This design was run with a modified .lib file in place of the original IHP SG13G2 PDK's. Gate delays, capacitances and power were changed (see the excerpt below), so these are not the results of the original IHP SG13G2. The PDK's .lef, .gds and wire RC files are unchanged.

### src/rtl/axi4_lite_reg_bank.sv
// rtl/axi4_lite_reg_bank.sv - DMA control/status/config register bank behind the AXI4-Lite write front-end
// Optional IRQ output and CTRL.IRQ_EN bit enabled by defining DMA_REG_IRQ_EN.
module axi4_lite_reg_bank #(
    parameter int DEPTH     = 4,
    parameter int DATA_SIZE = 32
) (
    input  logic                            clk_i,
    input  logic                            rst_clk_i,
    input  logic [DATA_SIZE-1:0]            register_data_i,
    input  logic [$clog2(DEPTH)-1:0]        register_address_i,
    input  logic [DATA_SIZE/8-1:0]          enable_register_data_i,
    input  logic [$clog2(DEPTH)-1:0]        read_address_i,
    output logic [DATA_SIZE-1:0]            read_data_o,
    output logic                            start_o,
    input  logic                            busy_i,
    input  logic                            done_i,
    input  logic                            error_i,
    output logic [DATA_SIZE*(DEPTH-2)-1:0]  config_o,
    output logic                            irq_o
);

    localparam int AW   = $clog2(DEPTH);
    localparam int NB   = DATA_SIZE / 8;
    localparam int NCFG = DEPTH - 2;

    logic [DATA_SIZE-1:0] cfg_q [NCFG];
    logic [DATA_SIZE-1:0] cfg_d [NCFG];
    logic [DATA_SIZE-1:0] read_data_q, read_data_d;
    logic                 start_q, start_d;
    logic                 done_q, done_d;
    logic                 err_q, err_d;
    logic                 wr_en, ctrl_wr, stat_wr, start_req;

`ifdef DMA_REG_IRQ_EN
    logic irq_en_q, irq_en_d;
    logic irq_q;
`endif

    always_comb begin
        wr_en     = |enable_register_data_i;
        ctrl_wr   = wr_en && (register_address_i == AW'(0)) && enable_register_data_i[0];
        stat_wr   = wr_en && (register_address_i == AW'(1)) && enable_register_data_i[0];
        start_req = ctrl_wr && register_data_i[0];

        // A start request while the engine is busy is dropped and flagged as an error.
        start_d = start_req && !busy_i;
        done_d  = done_i | (done_q & ~(stat_wr & register_data_i[1]));
        err_d   = error_i | (start_req & busy_i) | (err_q & ~(stat_wr & register_data_i[2]));

`ifdef DMA_REG_IRQ_EN
        irq_en_d = ctrl_wr ? register_data_i[1] : irq_en_q;
`endif

        cfg_d = cfg_q;
        for (int k = 0; k < NCFG; k++) begin
            if (wr_en && (register_address_i == AW'(k + 2))) begin
                for (int b = 0; b < NB; b++) begin
                    if (enable_register_data_i[b]) begin
                        cfg_d[k][b*8 +: 8] = register_data_i[b*8 +: 8];
                    end
                end
            end
        end

        // Read mux uses current state, so a same-cycle write is not visible yet.
        read_data_d = '0;
        if (read_address_i == AW'(0)) begin
`ifdef DMA_REG_IRQ_EN
            read_data_d[1] = irq_en_q;
`endif
        end else if (read_address_i == AW'(1)) begin
            read_data_d[0] = busy_i;
            read_data_d[1] = done_q;
            read_data_d[2] = err_q;
        end else begin
            for (int k = 0; k < NCFG; k++) begin
                if (read_address_i == AW'(k + 2)) begin
                    read_data_d = cfg_q[k];
                end
            end
        end
    end

    always_ff @(posedge clk_i) begin
        if (rst_clk_i) begin
            for (int k = 0; k < NCFG; k++) begin
                cfg_q[k] <= '0;
            end
            read_data_q <= '0;
            start_q     <= 1'b0;
            done_q      <= 1'b0;
            err_q       <= 1'b0;
        end else begin
            cfg_q       <= cfg_d;
            read_data_q <= read_data_d;
            start_q     <= start_d;
            done_q      <= done_d;
            err_q       <= err_d;
        end
    end

`ifdef DMA_REG_IRQ_EN
    always_ff @(posedge clk_i) begin
        if (rst_clk_i) begin
            irq_en_q <= 1'b0;
            irq_q    <= 1'b0;
        end else begin
            irq_en_q <= irq_en_d;
            irq_q    <= irq_en_q & (done_q | err_q);
        end
    end

    assign irq_o = irq_q;
`else
    assign irq_o = 1'b0;
`endif

    for (genvar k = 0; k < NCFG; k++) begin : g_cfg_out
        assign config_o[k*DATA_SIZE +: DATA_SIZE] = cfg_q[k];
    end

    assign read_data_o = read_data_q;
    assign start_o     = start_q;

endmodule

### config.mk
export PLATFORM = ihp-sg13g2
export DESIGN_NAME = axi4_lite_reg_bank
export DESIGN_NICKNAME = d
export VERILOG_FILES = /design/src/rtl/axi4_lite_reg_bank.sv
export SDC_FILE = /design/constraint.sdc
export NUM_CORES = 1
export LEC_CHECK = 0
export ABC_AREA = 1
export BUFFER_PORTS_ARGS = -buffer_cell sg13g2_buf_1
export CAP_MARGIN = 20
export CORE_MARGIN = 20
export CORE_UTILIZATION = 30
export CTS_BUF_LIST = sg13g2_buf_8
export DETAILED_ROUTE_END_ITERATION = 8
export LIB_FILES = /design/modified/sg13g2_stdcell_typ_1p20V_25C.lib
export PLACE_DENSITY = 0.53
export SYNTH_ARGS = -nofsm -noshare
export SYNTH_HDL_FRONTEND = slang
export SYNTH_SLANG_ARGS = --single-unit
export TNS_END_PERCENT = 1
### constraint.sdc
create_clock -name clk_i -period 1.1 [get_ports clk_i]
set_clock_uncertainty 0.05 [all_clocks]
set_input_delay 0.22 -clock clk_i [delete_from_list [all_inputs] [get_ports clk_i]]
set_output_delay 0.22 -clock clk_i [all_outputs]
set_load 0.02 [all_outputs]
### ihp-sg13g2_excerpts/config.mk
# From ihp-sg13g2/config.mk (excerpt)
# The design's config.mk overrides what is set with ?=.
export DONT_USE_CELLS += \
sg13g2_lgcp_1 \
sg13g2_sighold \
sg13g2_slgcp_1 \
sg13g2_dfrbp_2
export CORE_MARGIN ?= 17.5
export PLACE_DENSITY ?= 0.65
export MIN_ROUTING_LAYER    ?= Metal2
export MAX_ROUTING_LAYER    ?= Metal5
### ihp-sg13g2_excerpts/tech.lef
# From ihp-sg13g2/lef/sg13g2_tech.lef (excerpt)
LAYER Metal1
  TYPE ROUTING ;
  DIRECTION HORIZONTAL ;
  PITCH 0.42 ;
  WIDTH 0.16 ;
END Metal1
LAYER Metal2
  TYPE ROUTING ;
  DIRECTION VERTICAL ;
  PITCH 0.48 ;
  WIDTH 0.20 ;
END Metal2
LAYER Metal3
  TYPE ROUTING ;
  DIRECTION HORIZONTAL ;
  PITCH 0.42 ;
  WIDTH 0.20 ;
END Metal3
LAYER Metal4
  TYPE ROUTING ;
  DIRECTION VERTICAL ;
  PITCH 0.48 ;
  WIDTH 0.20 ;
END Metal4
LAYER Metal5
  TYPE ROUTING ;
  DIRECTION HORIZONTAL ;
  PITCH 0.42 ;
  WIDTH 0.20 ;
END Metal5
# From ihp-sg13g2/lef/sg13g2_stdcell.lef (excerpt)
SITE CoreSite
  CLASS CORE ;
  SIZE 0.48 BY 3.78 ;
END CoreSite
### ihp-sg13g2_excerpts/setRC.tcl
# From ihp-sg13g2/setRC.tcl (excerpt)
# kohm/um and pF/um, for estimates until the routed wires are extracted.
set_layer_rc -layer Metal2 -resistance 2.53519E-03 -capacitance 1.69121E-04
set_layer_rc -layer Metal3 -resistance 1.54329E-03 -capacitance 1.82832E-04
set_layer_rc -layer Metal4 -resistance 6.31424E-04 -capacitance 1.66454E-04
set_layer_rc -layer Metal5 -resistance 6.84051E-04 -capacitance 8.57431E-05
set_wire_rc -signal -resistance 2.07259E-03 -capacitance 1.73072E-04
set_wire_rc -clock -resistance 2.48603E-03 -capacitance 1.44812E-04
### ihp-sg13g2_excerpts/modified/cells.lib
/* modified .lib: these are not the original PDK's values */
/* An excerpt, not the whole library; the values are the modified ones that the flow read. It holds,
   for a selection of cell families, the type with the most instances after synthesis of run 1. It
   also covers part of the worst setup path after layout of run 1. Some of that path's arcs have
   their delay table, with only the index points near the path's slews and loads. Further tables are
   examples, with their first few index points only. Everything else is left out. */
/* /design/modified/sg13g2_stdcell_typ_1p20V_25C.lib (modified) */
library (sg13g2_stdcell_typ_1p20V_25C) {
  delay_model : table_lookup;
  capacitive_load_unit (1,pf);
  leakage_power_unit : "1pW";
  time_unit : "1ns";
  voltage_unit : "1V";
  nom_voltage : 1.2;
  power_lut_template (POWER_7x7ds1) {
    variable_1 : input_transition_time;
    variable_2 : total_output_net_capacitance;
  }
  lu_table_template (TIMING_DELAY_7x7ds1) {
    variable_1 : input_net_transition;
    variable_2 : total_output_net_capacitance;
  }
  power_lut_template (passive_POWER_7x1ds1) {
    variable_1 : input_transition_time;
  }
  cell (sg13g2_a21oi_1) {
    area : 9.072;
    cell_leakage_power : 195.756;
    pin (Y) {
      direction : "output";
      function : "!((A1*A2)+B1)";
      timing () {
        related_pin : "A1";
        timing_sense : negative_unate;
        timing_type : combinational;
        cell_rise (TIMING_DELAY_7x7ds1) {
          index_1 ("0.0186, 0.0966, 0.174");
          index_2 ("0.001, 0.0234");
          values ( \
            "0.0492557, 0.187638", \
            "0.0762802, 0.22172", \
            "0.0910734, 0.250375" \
          );
        }
      }
      internal_power () {
        related_pin : "B1";
        rise_power (POWER_7x7ds1) {
          index_1 ("0.0186, 0.0966");
          index_2 ("0.001, 0.0234, 0.039");
          values ( \
            "0.00244731, 0.00293559, 0.00289055", \
            "0.00238244, 0.00266401, 0.00271643" \
          );
        }
      }
    }
    pin (A1) {
      direction : "input";
      capacitance : 0.002381;
      rise_capacitance : 0.00235888;
      fall_capacitance : 0.00240312;
    }
    pin (A2) {
      direction : "input";
      capacitance : 0.0024091;
      rise_capacitance : 0.0024457;
      fall_capacitance : 0.0023725;
    }
    pin (B1) {
      direction : "input";
      capacitance : 0.00227385;
      rise_capacitance : 0.00232955;
      fall_capacitance : 0.00221815;
    }
  }
  cell (sg13g2_buf_2) {
    area : 9.072;
    cell_leakage_power : 433.893;
    pin (X) {
      direction : "output";
      function : "A";
    }
    pin (A) {
      direction : "input";
      capacitance : 0.00209541;
      rise_capacitance : 0.0021304;
      fall_capacitance : 0.00206042;
    }
  }
  cell (sg13g2_buf_8) {
    area : 23.5872;
    pin (X) {
      direction : "output";
      function : "A";
      timing () {
        related_pin : "A";
        timing_sense : positive_unate;
        timing_type : combinational;
        cell_rise (TIMING_DELAY_7x7ds1) {
          index_1 ("0.0186, 0.0966");
          index_2 ("0.001, 0.1872");
          values ( \
            "0.0810121, 0.186631", \
            "0.135834, 0.243158" \
          );
        }
      }
    }
    pin (A) {
      direction : "input";
      capacitance : 0.00685262;
      rise_capacitance : 0.00696708;
      fall_capacitance : 0.00673818;
    }
  }
  cell (sg13g2_dfrbpq_1) {
    area : 48.9888;
    cell_leakage_power : 924.034;
    pin (Q) {
      direction : "output";
      function : "IQ";
    }
    pin (CLK) {
      direction : "input";
      capacitance : 0.00271429;
      rise_capacitance : 0.00290996;
      fall_capacitance : 0.002486;
      internal_power () {
        rise_power (passive_POWER_7x1ds1) {
          index_1 ("0.0186, 0.0966");
          values ( \
            "0.0166807, 0.0160974" \
          );
        }
      }
    }
    pin (D) {
      direction : "input";
      capacitance : 0.00139123;
      rise_capacitance : 0.00138134;
      fall_capacitance : 0.00140113;
    }
    pin (RESET_B) {
      direction : "input";
      capacitance : 0.00498493;
      rise_capacitance : 0.00499466;
      fall_capacitance : 0.00497681;
    }
    ff (IQ,IQN) {
      clear : "RESET_B'";
      clocked_on : "CLK";
      next_state : "D";
    }
  }
  cell (sg13g2_dfrbpq_2) {
    area : 50.8032;
    pin (Q) {
      direction : "output";
      function : "IQ";
      timing () {
        related_pin : "CLK";
        timing_sense : non_unate;
        timing_type : rising_edge;
        cell_rise (TIMING_DELAY_7x7ds1) {
          index_1 ("0.0186, 0.0966");
          index_2 ("0.001, 0.0468, 0.078");
          values ( \
            "0.271316, 0.387577, 0.458142", \
            "0.332145, 0.448392, 0.518904" \
          );
        }
      }
    }
    pin (CLK) {
      direction : "input";
      capacitance : 0.00272348;
      rise_capacitance : 0.00291949;
      fall_capacitance : 0.0024948;
    }
    pin (D) {
      direction : "input";
      capacitance : 0.00139481;
      rise_capacitance : 0.00138506;
      fall_capacitance : 0.00140458;
    }
    pin (RESET_B) {
      direction : "input";
      capacitance : 0.00502811;
      rise_capacitance : 0.00503826;
      fall_capacitance : 0.00501965;
    }
    ff (IQ,IQN) {
      clear : "RESET_B'";
      clocked_on : "CLK";
      next_state : "D";
    }
  }
  cell (sg13g2_inv_1) {
    area : 5.4432;
    cell_leakage_power : 74.9738;
    pin (Y) {
      direction : "output";
      function : "!(A)";
      timing () {
        related_pin : "A";
        timing_sense : negative_unate;
        timing_type : combinational;
        cell_rise (TIMING_DELAY_7x7ds1) {
          index_1 ("0.0186, 0.0966, 0.174");
          index_2 ("0.001, 0.0234, 0.039");
          values ( \
            "0.0351656, 0.145174, 0.219114", \
            "0.0681151, 0.217818, 0.294705", \
            "0.0845754, 0.275361, 0.361215" \
          );
        }
      }
    }
    pin (A) {
      direction : "input";
      capacitance : 0.00223661;
      rise_capacitance : 0.00227698;
      fall_capacitance : 0.00219625;
    }
  }
  cell (sg13g2_nand2_1) {
    area : 7.2576;
    cell_leakage_power : 109.682;
    pin (Y) {
      direction : "output";
      function : "!(A*B)";
      timing () {
        related_pin : "A";
        timing_sense : negative_unate;
        timing_type : combinational;
        cell_rise (TIMING_DELAY_7x7ds1) {
          index_1 ("0.0186, 0.0966");
          index_2 ("0.001, 0.0234, 0.039");
          values ( \
            "0.0311237, 0.118999, 0.178232", \
            "0.0598767, 0.177433, 0.238779" \
          );
        }
      }
    }
    pin (A) {
      direction : "input";
      capacitance : 0.00288593;
      rise_capacitance : 0.00292764;
      fall_capacitance : 0.00284422;
    }
    pin (B) {
      direction : "input";
      capacitance : 0.00297812;
      rise_capacitance : 0.00309603;
      fall_capacitance : 0.0028602;
    }
  }
  cell (sg13g2_nor2_1) {
    area : 7.2576;
    cell_leakage_power : 107.801;
    pin (Y) {
      direction : "output";
      function : "!(A+B)";
      timing () {
        related_pin : "A";
        timing_sense : negative_unate;
        timing_type : combinational;
        cell_rise (TIMING_DELAY_7x7ds1) {
          index_1 ("0.0186, 0.0966");
          index_2 ("0.001, 0.0234");
          values ( \
            "0.0725699, 0.299146", \
            "0.113506, 0.352989" \
          );
        }
      }
    }
    pin (A) {
      direction : "input";
      capacitance : 0.00264539;
      rise_capacitance : 0.0026206;
      fall_capacitance : 0.00267019;
    }
    pin (B) {
      direction : "input";
      capacitance : 0.00253958;
      rise_capacitance : 0.00260371;
      fall_capacitance : 0.00247545;
    }
  }
  cell (sg13g2_o21ai_1) {
    area : 9.072;
    cell_leakage_power : 314.067;
    pin (Y) {
      direction : "output";
      function : "!((A1+A2)*B1)";
      timing () {
        related_pin : "A1";
        timing_sense : negative_unate;
        timing_type : combinational;
        cell_rise (TIMING_DELAY_7x7ds1) {
          index_1 ("0.0186, 0.0966, 0.174");
          index_2 ("0.001, 0.0234");
          values ( \
            "0.090236, 0.301896", \
            "0.12872, 0.345643", \
            "0.153743, 0.383083" \
          );
        }
      }
      internal_power () {
        related_pin : "B1";
        rise_power (POWER_7x7ds1) {
          index_1 ("0.0186, 0.0966");
          index_2 ("0.001, 0.0234");
          values ( \
            "0.00239933, 0.00312693", \
            "0.00218205, 0.00279254" \
          );
        }
      }
    }
    pin (A1) {
      direction : "input";
      capacitance : 0.00323669;
      rise_capacitance : 0.00332561;
      fall_capacitance : 0.00314776;
    }
    pin (A2) {
      direction : "input";
      capacitance : 0.00320698;
      rise_capacitance : 0.00338644;
      fall_capacitance : 0.00302751;
    }
    pin (B1) {
      direction : "input";
      capacitance : 0.00308124;
      rise_capacitance : 0.00316764;
      fall_capacitance : 0.00299485;
    }
  }
  cell (sg13g2_tiehi) {
    area : 7.2576;
    cell_leakage_power : 116.132;
    pin (L_HI) {
      direction : "output";
      function : "1";
    }
  }
}
The following results are with the modified .lib, not the original.
Word-level counts from Yosys, hierarchy flattened
Cells that the tools add are included.
- logic and storage cells: 54
- bits of input ports: 45
- register bits after elaboration: 99
- reduce and logical (&&, ||, !) cells: 22
- equal/unequal tests: 6
- multiplexer cells: 3
- bitwise operators: 10
- operators with widths (kind ; count):
    2-to-1 mux 32 bit ; 2
    AND reduction 2 bit ; 8
    == test 2 bit, second input constant ; 4
    logical AND 1 bit ; 8
    AND 1 bit ; 5
    == test 2 x 1 -> 1 bit, second input constant ; 2
    zero test 2 bit ; 2
    OR reduction 4 bit ; 1
    2-to-1 mux 3 bit ; 1
    OR 1 bit ; 3
    OR reduction 3 bit ; 1
    inverter 1 bit ; 2
    OR reduction 2 bit ; 1
    zero test 1 bit ; 1

Depth between registers and ports, before layout
Gate-level depths: netlist of run 1.
- depth in word-level cells: 7
- depth in mapped cells: 8

Worst setup path after synthesis of run 1
No wires, ideal clock.
- path kind: input to register
- start: input port register_address_i[0]
- end: register cfg_q (netlist bit config_o[5])
- setup slack: -0.111 ns
- stages: 8
- library setup time: 0.203 ns
- data required time: 0.847 ns
- arrival time: 0.959 ns
- path through: buf_16 > inv_8 > buf_16 > nand3_1 > buf_4 > buf_16 > o21ai_1 > a21oi_1
- cells in the longest elaborated chain, start to end: 3
- ends and longest elaborated chain (item ; line ; source):
    from (decl) ; 10 ; input logic [$clog2(DEPTH)-1:0] register_address_i,
    == test 2 bit ; 56 ; if (wr_en && (register_address_i == AW'(k + 2))) begin
    logical AND 1 bit ; 56 ;
    AND reduction 2 bit (no line) ; - ;
    to (signal assigned) ; 94 ; cfg_q <= cfg_d;
    to (decl) ; 26 ; logic [DATA_SIZE-1:0] cfg_q [NCFG];
No other way between the ends.
A chain may end at the register's enable or synchronous reset.

Final worst setup path of run 1
- start: register cfg_q (netlist bit config_o[44])
- end: output port config_o[44]
- RTL lines (item ; line ; source):
    to (decl) ; 18 ; output logic [DATA_SIZE*(DEPTH-2)-1:0] config_o,
No word-level cell between the ends.

Cells and area after synthesis of run 1, for the excerpt's cell types
- cells by type (library cell ; count ; area (sq um)):
    dfrbpq_1 ; 99 ; 4849.9
    a21oi_1 ; 70 ; 635.0
    inv_1 ; 55 ; 299.4
    o21ai_1 ; 51 ; 462.7
    nor2_1 ; 31 ; 225.0
    nand2_1 ; 18 ; 130.6
    buf_2 ; 14 ; 127.0
    buf_8 ; 5 ; 117.9
    tiehi ; 1 ; 7.3
    other types (11) ; 85 ; 1000.3
    total ; 429 ; 7855.1

Slew, load and delay along the final worst setup path of run 1
Extracted parasitics: loads include the wires, and delays are computed at the effective capacitance, not at the whole load.
- path kind: register to output
- clock arrival at the launching flip-flop: 0.3355 ns
- arc by arc (library cell ; arc ; edge in and out ; wire delay to the input (ns) ; slew at the input (ns) ; fanout ; load capacitance (pF) ; cell delay (ns)):
    dfrbpq_2 ; CLK -> Q ; rise -> rise ; 0.0000 ; 0.0516 ; 3 ; 0.0222 ; 0.3506
    buf_8 ; A -> X ; rise -> rise ; 0.0005 ; 0.0922 ; 1 ; 0.0245 ; 0.1462
- arrival time: 0.8331 ns
- data required time: 0.8300 ns
- setup slack: -0.0031 ns

The following results are with the modified .lib, not the original.
==> results_dict.tcl, run 1 <==
set metrics [dict create \
    hold_buffers 0 \
    core-area_mm2 0.02560 \
    fillerInstances 1515 \
    clk_latency_ns 0.34 \
    power.density_mw_per_mm2 913.1 \
    cp_cell_sequence "buf_8" \
    grt_pass1_wl_um 29260 \
    ys_ff_latch 99 \
    drt_wl_total_um 19490 \
    ant_nets 0 \
    cts.sinks 99 \
    cap_violations 0 \
    worstSetupEndpointType "primary output" \
    rsz0062_at_grt "true" \
    clock-root-buffer "buf_8" \
    hpwl_um 15450 \
    reg2reg_slack_ns 0.23 \
    max_freq_ghz 0.9065 \
    grt-ovfl-total 0 \
    clock_path_buffers 2 \
    crit_arrival_ns 0.83 \
    cts_max_level 4 \
    synth_cell_type_count 20 \
    p_clk_share_pct 22.1 \
    failed_checks "max-fanout violations, negative setup slack" \
    dp_slack_ns -0.5718 \
    die_area_mm2 0.04073 \
    switching_share_pct 12.09 \
    initial_core_util_pct 30.68 \
    p_int_w 0.009611 \
    taps 0 \
    synth_warnings 1 \
    cp.buffers_inverters 1 \
    num_rows 42 \
    rr_endpoint "config_o[10]$_SDFFE_PP0P_" \
    portBuffers 141 \
    drc 0 \
    synth.cell_area_mm2 0.007856 \
    period_share_pct 100.3 \
    synth_top_area_share_pct 61.74 \
    vias 3782 \
    worstHoldPathType "input pin to flop" \
    switchingPower_w 0.001322 \
    cpPeakStageDelay_ns 0.35 \
    max_slew_margin_pct 89.73 \
    pwr-share-comb_pct 7.8 \
    drv_slew 0 \
    antenna_found_initial 0 \
    avgRoutedWirePerCell_um 25.89 \
    worst-path-stages 1 \
    viasPerCell 5.023 \
    worst_pin_slew_ns 0.2575 \
    finalHoldViolCount 0 \
    syn_inst 429 \
    setup.worst_path.end "config_o[44]" \
    seqPwrFrac_pct 70.1 \
    drv_fanout 1 \
    p_leak_nw 1928 \
    worstSetupPathType "flop to primary output" \
    fin_hold_ws_ns 0.07771 \
    layout-drive-gt1-share_pct 33.20 \
    cp-startpoint "config_o[44]$_SDFFE_PP0P_" \
    worst_slack_ns -0.003109 \
    cp_top_family "flip-flops" \
    reg2reg_from "config_o[10]$_SDFFE_PP0P_" \
    grt_pass1_vias 4014 \
    required_ns 0.83 \
    setup.worst_path.start_class "flop" \
    cts_tree "done" \
    post-route-min-period_ns 1.103 \
    yosysSeqAreaShare_pct 61.74 \
    synthTopCellsByArea "dfrbpq_1, a21oi_1, o21ai_1" \
    avgSynthCellArea_um2 18.31 \
    die_h_um 201.8 \
    drt_iter0_drc 190 \
    synth_top_cell_by_area "dfrbpq_1" \
    drt-pass1-iter-count 4 \
    grt_max_degree 17 \
    reg2reg_depth 3 \
    ir_worst_vdd_mv 11.85 \
    grt_use_total_pct 6.454 \
    cts_buffers 17 \
    setup_viol_count_final 2 \
    diodes 0 \
    status "finished with violations" \
    clk_pin_slew_worst_paths_ns 0.05 \
    area_growth_pct 52.42 \
    nets 787 \
    die_w_um 201.8 \
    crit_fanout 3 \
    gp_congestion 0.5743 \
    slowest_stage "dfrbpq_2" \
    io_pins 143 \
]
sequential cells by signal, summed over array words and instances (netlist names):
signal       count
config_o        64
read_data_o     32
done_q           1
err_q            1
start_o          1
per-stage QoR:
step / area (µm²) / std cells / TNS (ns) / power, W / utilization [%]
2_1_floorplan: 8568 / 527 / -2.517 / 0.008041 / -
3_3_place_gp: 9743 / 716 / -37.01 / 0.008266 / 38.05
3_5_place_dp: 9751 / 717 / -39.39 / 0.008275 / 38.08
4_1_cts: 11360 / 751 / -1.565 / 0.01090 / 44.35
5_1_grt: 11980 / 753 / -3.461 / 0.01121 / 46.77
6_report: 11980 / 753 / -0.003414 / 0.01093 / 46.77
placed cells by master, fill, tap and decap left out, types with 2 or more instances in the layout:
cell type  synthesis  routed
o21ai_1           51      51
buf_4              6       8
inv_2              0       2
buf_8              5     107
nor2_2             2       8
buf_2             14      56
a21oi_1           70      70
nand4_1           16      16
dfrbpq_2           0      66
nand3_1           13      13
inv_1             55      66
nor2_1            31      25
dfrbpq_1          99      33
nand2_1           18      17
a22oi_1           32      32
buf_1              9      79
tiehi              1      99
cell families (layout without fill, tap and decap cells):
| logic type | count (synthesis) | after routing | synth area share, % |
|---|---|---|---|
| AO/OA/AOI/OAI | 154 | 154 | 18.58 |
| buffers and inverters | 93 | 319 | 10.83 |
| flip-flops | 99 | 99 | 61.74 |
| other | 2 | 100 | 0.1848 |
| AND/OR/NAND/NOR | 81 | 81 | 8.662 |
power by group through the flow:
stage / Sequential, W / Combinational [W] / Clock, W
2_1_floorplan: 0.00776 / 0.000279 / 0
3_3_place_gp: 0.00770 / 0.000563 / 0
3_5_place_dp: 0.00771 / 0.000568 / 0
4_1_cts: 0.00765 / 0.000762 / 0.00249
5_1_grt: 0.00767 / 0.000924 / 0.00261
6_report: 0.00767 / 0.000851 / 0.00241
what timing repair did:
action,in CTS,in global routing
setup buffers,4,2
resized for setup,215,76
setup endpoints to repair,161,174
endpoints found under the hold margin,0,0
pin swaps,3,1
how the worst min path moves through the flow:
stage	startpoint	to	slack (ns)	cells after the start
final	error_i	err_q$_SDFF_PP0_	0.08	3
after detailed placement	config_o[59]$_SDFFE_PP0P_	config_o[59]$_SDFFE_PP0P_	0.41	2
after floorplan	busy_i	start_o$_SDFF_PP0_	0.28	1
after global placement	config_o[3]$_SDFFE_PP0P_	config_o[3]$_SDFFE_PP0P_	0.40	2
after CTS	error_i	err_q$_SDFF_PP0_	0.05	3
after global routing	error_i	err_q$_SDFF_PP0_	0.05	3
area by class of cell:
| type | instances | area (µm²) | share of cell area, % |
|---|---|---|---|
| clock buffers | 17 | 401.0 | 3.348 |
| clock inverters | 13 | 70.76 | 0.5909 |
| inverters | 56 | 321.1 | 2.682 |
| multi-input cells | 235 | 2166 | 18.09 |
| flip-flops and latches | 99 | 4970 | 41.50 |
| tie cells | 100 | 725.8 | 6.061 |
| repair buffers | 233 | 3320 | 27.73 |
routing by layer:
| layer | routed length (µm) | share of wire (%) | vias up | global-route usage, % |
|---|---|---|---|---|
| Metal1 | - | - | 2072 | - |
| Metal2 | 10630 | 55 | 1670 | 16.03 |
| Metal3 | 8656 | 44 | 40 | 10.40 |
| Metal4 | 208 | 1.1 | 0 | 0 |
| Metal5 | 0 | 0 | - | 0 |
synth_stat cells, drive strengths merged:
master,instances
nor2,33
buf,37
a22oi,32
o21ai,51
tiehi,1
a21oi,71
nand4,16
dfrbpq,99
tielo,1
nand3,13
inv,56
nand2,18
nor4,1
(Power assumes the default switching activity.)
==> inputs of run 2 (changes only) <==
Settings changed: ABC_AREA 1 to 0.
The following results are with the modified .lib, not the original.
==> run 2 against run 1 <==
The flow still finishes with violations (max-fanout violations, negative setup slack). Via count decreased by 8.5%. Global-route usage decreased by 0.33 points. Hold slack improved by 0.00068 ns. Worst setup slack got worse by 0.047 ns. Combinational power decreased by 16%. Sequential power decreased by 1%. Largest cell class unchanged.
==> results_dict.tcl, run 2 <==
set metrics [dict create \
    core-area_mm2 0.02583 \
    fin_hold_ws_ns 0.07839 \
    min_from "register_data_i[11]" \
    synth_top_area_share_pct 60.85 \
    grt-ovfl-total 0 \
    drt_wl_total_um 18580 \
    final_util_pct 45.79 \
    worstSetupPathType "flop to primary output" \
    hpwl_um 14540 \
    fillerInstances 1526 \
    die_w_um 203 \
    post-route-min-period_ns 1.150 \
    viasPerCell 4.861 \
    layout-drive-gt1-share_pct 28.79 \
    instances_no_fill 712 \
    synth_cell_type_count 21 \
    synthTopCellsByArea "dfrbpq_1, nand2_1, mux2_1" \
    worstHoldPathType "input pin to flop" \
    power.density_mw_per_mm2 904.1 \
    synth_most_common_cell "dfrbpq_1" \
    synth_top_cell_by_area "dfrbpq_1" \
    io_pins 143 \
    seq_area_mm2 0.004961 \
    cpPeakStageDelay_ns 0.35 \
    area_growth_pct 48.42 \
    required_ns 0.83 \
    vias 3461 \
    multiInputGateArea_mm2 0.002756 \
    drt-pass1-iter-count 4 \
    ir_worst_vdd_mv 16.37 \
    placedCellCount 679 \
    ys_ff_latch 99 \
    diodes 0 \
    clock-root-buffer "buf_8" \
    avgSynthCellArea_um2 19.02 \
    period_share_pct 104.5 \
    avgRoutedWirePerCell_um 26.09 \
    cts_buffers 17 \
    num_rows 42 \
    cap_violations 0 \
    wl_metal3_um 7910 \
    setup_viol_count_final 13 \
    hold_buffers 0 \
    synth.cell_area_mm2 0.007971 \
    mostFrequentLayoutCells "tiehi, buf_8, nand2_1, buf_1, a21oi_1" \
    worst_pin_slew_ns 0.2996 \
    yosysSeqAreaShare_pct 60.85 \
    dominantRegCellSynth "dfrbpq_1" \
    die_h_um 203 \
    drv_slew 0 \
    syn_inst 419 \
    clk_pin_slew_worst_paths_ns 0.05 \
    slowest_stage "dfrbpq_1" \
    cp.buffers_inverters 1 \
    antenna_found_initial 0 \
    rsz0062_at_grt "true" \
    die_area_mm2 0.04121 \
    grt_pass1_vias 3733 \
    setup.worst_path.start_class "flop" \
    cp_top_family "flip-flops" \
    gp_congestion 0.5760 \
    p_leak_nw 1959 \
    grt_max_degree 17 \
    worst_slack_ns -0.04983 \
    nets 746 \
    initial_core_util_pct 30.85 \
    clock_path_buffers 2 \
    cts_max_level 4 \
    largest_reg_flops 64 \
    drt_iter0_drc 157 \
    drv_fanout 1 \
    crit_fanout 3 \
    synth_warnings 1 \
    finalHoldViolCount 0 \
    cts.sinks 99 \
    cp-startpoint "config_o[61]$_SDFFE_PP0P_" \
    wl_metal2_um 10540 \
    grt_use_total_pct 6.125 \
    max_slew_margin_pct 88.05 \
    taps 0 \
    crit_arrival_ns 0.88 \
    status "finished with violations" \
    portBuffers 141 \
    max_freq_ghz 0.8697 \
    cp_cell_sequence "buf_2" \
    routed-wl-metal4_um 122 \
    yosys-top-cells-count "dfrbpq_1, nand2_1, a21oi_1" \
    reg2reg_from "done_q$_SDFF_PP0_" \
    cts_tree "done" \
    drc 0 \
    failed_checks "max-fanout violations, negative setup slack" \
    worstSetupEndpointType "primary output" \
    grt_pass1_wl_um 27940 \
    clk_latency_ns 0.34 \
    ant_nets 0 \
    final_common_cell "tiehi" \
]
## run 2: final cells by class
class | instances | share of cell area (%)
tie | 100 | 6.135
sequential | 99 | 41.93
timing repair buffer | 198 | 24.60
inverter | 1 | 0.04601
clock inverter | 13 | 0.5982
multi-input combinational | 284 | 23.30
clock buffer | 17 | 3.390
## run 2: timing repair
| action | CTS | global route |
|---|---|---|
| endpoints found under the setup margin | 138 | 144 |
| gates resized for setup | 210 | 41 |
| setup buffers | 1 | 2 |
| pin swaps | 2 | 2 |
## run 2: report_power, final
| part | internal [W] | switching, W | total [W] |
|---|---|---|---|
| registers | 0.00754 | 0.0000554 | 0.00759 |
| logic | 0.000430 | 0.000281 | 0.000711 |
| clock network | 0.00152 | 0.000870 | 0.00239 |
| total | 0.00949 | 0.00121 | 0.0107 |
## run 2: logic make-up (layout without fill, tap and decap cells)
| family | Yosys count | count (layout) | synth area share (%) |
|---|---|---|---|
| flops | 99 | 99 | 60.85 |
| buf+inv | 34 | 229 | 4.439 |
| compound gates | 67 | 67 | 7.693 |
| simple gates | 182 | 182 | 18.87 |
| mux | 35 | 35 | 7.967 |
| other cells | 2 | 100 | 0.1821 |
## run 2: final timing paths
path / endpoint / slack (ns) / cells past startpoint
max: config_o[61] / -0.05 / 1
min: config_o[43]$_SDFFE_PP0P_ / 0.08 / 3
max reg2reg: read_data_o[1]$_SDFF_PP0_ / 0.11 / 3
min reg2reg: read_data_o[11]$_SDFF_PP0_ / 0.44 / 2
## run 2: routing by layer
| layer | part of all wire [%] | GRT usage, % | up-vias |
|---|---|---|---|
| Metal1 | - | - | 1929 |
| Metal2 | 57 | 15.58 | 1489 |
| Metal3 | 43 | 9.593 | 43 |
| Metal4 | 0.66 | 0 | 0 |
| Metal5 | 0 | 0 | - |
## run 2: through the flow
| stage | setup slack (ns) | area, µm² | total power, W | setup TNS (ns) |
|---|---|---|---|---|
| 3_5_place_dp | -0.7262 | 9794 | 0.008174 | -39.69 |
| 4_1_cts | -0.2044 | 11430 | 0.01072 | -3.319 |
| 5_1_grt | -0.1509 | 11830 | 0.01096 | -4.622 |
| 6_report | -0.04983 | 11830 | 0.01069 | -0.2058 |
| 3_3_place_gp | -0.6821 | 9794 | 0.008168 | -37.30 |
| 2_1_floorplan | -0.05957 | 8682 | 0.007970 | -1.861 |
==> inputs of run 3 (changes only) <==
Settings changed: ABC_AREA 0 to unset, SETUP_SLACK_MARGIN set to 0.15.
The following results are with the modified .lib, not the original.
==> run 3 against run 2 <==
The run ends with max-fanout violations unresolved. Register-to-register slack lost 0.08 ns. Fmax grew 4.5%. Worst setup slack improved by 0.050 ns. Global-route usage grew 0.21 points. Sequential share of layout area fell by 1.8 points. First-iteration DRC count shrank 0.64%. Wire length up 2.2%. Power rose by 0.67%. Utilization increased by 2.1 points. Hold slack better by 0.00077 ns. Flip-flop and latch count did not move. Critical endpoint is now config_o[14].
==> results_dict.tcl, run 3 (synthesized netlist as in run 2, its figures left out) <==
set metrics [dict create \
    power.density_mw_per_mm2 869.3 \
    nets 762 \
    die_area_mm2 0.04121 \
    setup.worst_path.start_class "flop" \
    cts.sinks 99 \
    clock_path_buffers 2 \
    diodes 0 \
    gp_congestion 0.5760 \
    worstSetupPathType "flop to primary output" \
    grt_pass1_vias 3811 \
    die_h_um 203 \
    ir_worst_vdd_mv 18.45 \
    period_share_pct 99.99 \
    cts_max_level 4 \
    grt_max_degree 17 \
    failed_checks "max-fanout violations" \
    placedCellCount 679 \
    max_freq_ghz 0.9091 \
    finalHoldViolCount 0 \
    io_pins 143 \
    taps 0 \
    max_slew_margin_pct 92.04 \
    slowest_stage "dfrbpq_2" \
    area_growth_pct 55.38 \
    num_rows 42 \
    die_w_um 203 \
    drv_fanout 1 \
    cap_violations 0 \
    grt_pass1_wl_um 28810 \
    clock-root-buffer "buf_8" \
    setup_viol_count_final 0 \
    rsz0062_at_grt "true" \
    worstSetupEndpointType "primary output" \
    drt_iter0_drc 156 \
    dpl_cell_area_mm2 0.009794 \
    p_leak_nw 1932 \
    cpPeakStageDelay_ns 0.35 \
    final_util_pct 47.94 \
    grt-ovfl-total 0 \
    finalInstanceArea_mm2 0.01239 \
    cts_buffers 17 \
    vias 3542 \
    status "finished with violations" \
    instances_no_fill 728 \
    cts_tree "done" \
    clk_latency_ns 0.34 \
    crit_fanout 3 \
    cp.buffers_inverters 1 \
    antenna_found_initial 0 \
    crit_arrival_ns 0.83 \
    required_ns 0.83 \
    final_common_cell "buf_8" \
    drt-pass1-iter-count 4 \
    cp_cell_sequence "buf_8" \
    hpwl_um 14540 \
    core-area_mm2 0.02583 \
    drt_wl_total_um 18990 \
    drv_slew 0 \
    worstHoldPathType "input pin to flop" \
    grt_use_total_pct 6.333 \
    cp_top_family "flip-flops" \
    power.total_w 0.01077 \
    clk_pin_slew_worst_paths_ns 0.05 \
    mostFrequentLayoutCells "buf_8, tiehi, nand2_1, buf_1, dfrbpq_2" \
    drc 0 \
    timing.setup.tns_ns 0 \
    post-route-min-period_ns 1.100 \
    ant_nets 0 \
    avgRoutedWirePerCell_um 26.08 \
    worst_pin_slew_ns 0.1995 \
    layout-drive-gt1-share_pct 33.38 \
    initial_core_util_pct 30.85 \
    hold_buffers 0 \
    viasPerCell 4.865 \
    largest_reg_flops 64 \
    portBuffers 141 \
]
run 3: power breakdown:
| group | total, W | switching, W | internal, W |
|---|---|---|---|
| Clock | 0.00240 | 0.000876 | 0.00152 |
| Sequential | 0.00759 | 0.0000544 | 0.00754 |
| Combinational | 0.000774 | 0.000292 | 0.000481 |
| Total | 0.0108 | 0.00122 | 0.00954 |
run 3: per-stage QoR:
step	hold slack, ns	setup slack, ns
2_1_floorplan	0.2730	-0.05957
3_3_place_gp	0.3981	-0.6821
3_5_place_dp	0.4073	-0.7262
4_1_cts	0.04837	-0.02914
5_1_grt	0.05317	-0.07048
6_report	0.07915	0.00006423
run 3: worst paths after layout:
| path | to | slack [ns] | cells after the start | start |
|---|---|---|---|---|
| worst min register to register | read_data_o[10]$_SDFF_PP0_ | 0.44 | 2 | config_o[42]$_SDFFE_PP0P_ |
| worst max register to register | config_o[7]$_SDFFE_PP0P_ | 0.03 | 3 | config_o[7]$_SDFFE_PP0P_ |
| worst max-delay path | config_o[14] | 0.00006 | 1 | config_o[14]$_SDFFE_PP0P_ |
| worst min-delay path | config_o[56]$_SDFFE_PP0P_ | 0.08 | 3 | register_data_i[24] |
run 3: final cells by class:
cell class	instances	area, µm²
Sequential cell	99	4975
Timing Repair Buffer	214	3406
Clock buffer	17	401.0
Multi-Input combinational cell	284	2801
Fill cell	1485	13450
Inverter	1	5.443
Tie cell	100	725.8
Clock inverter	13	70.76
run 3: repair_timing:
action                                  CTS  global route
hold endpoints to repair                  0             0
gates resized for setup                 285            27
endpoints found under the setup margin  181           175
setup buffers                            17             2
pin swaps                                 6             8
run 3: per-layer routing:
layer   part of all wire (%)  vias up  routed length, µm  global-route usage (%)
Metal5                     0        -                  0                       0
Metal4                  0.63        0                120                       0
Metal3                    42       27               8065                   9.791
Metal2                    57     1549              10800                   16.27
Metal1                     -     1966                  -                       -
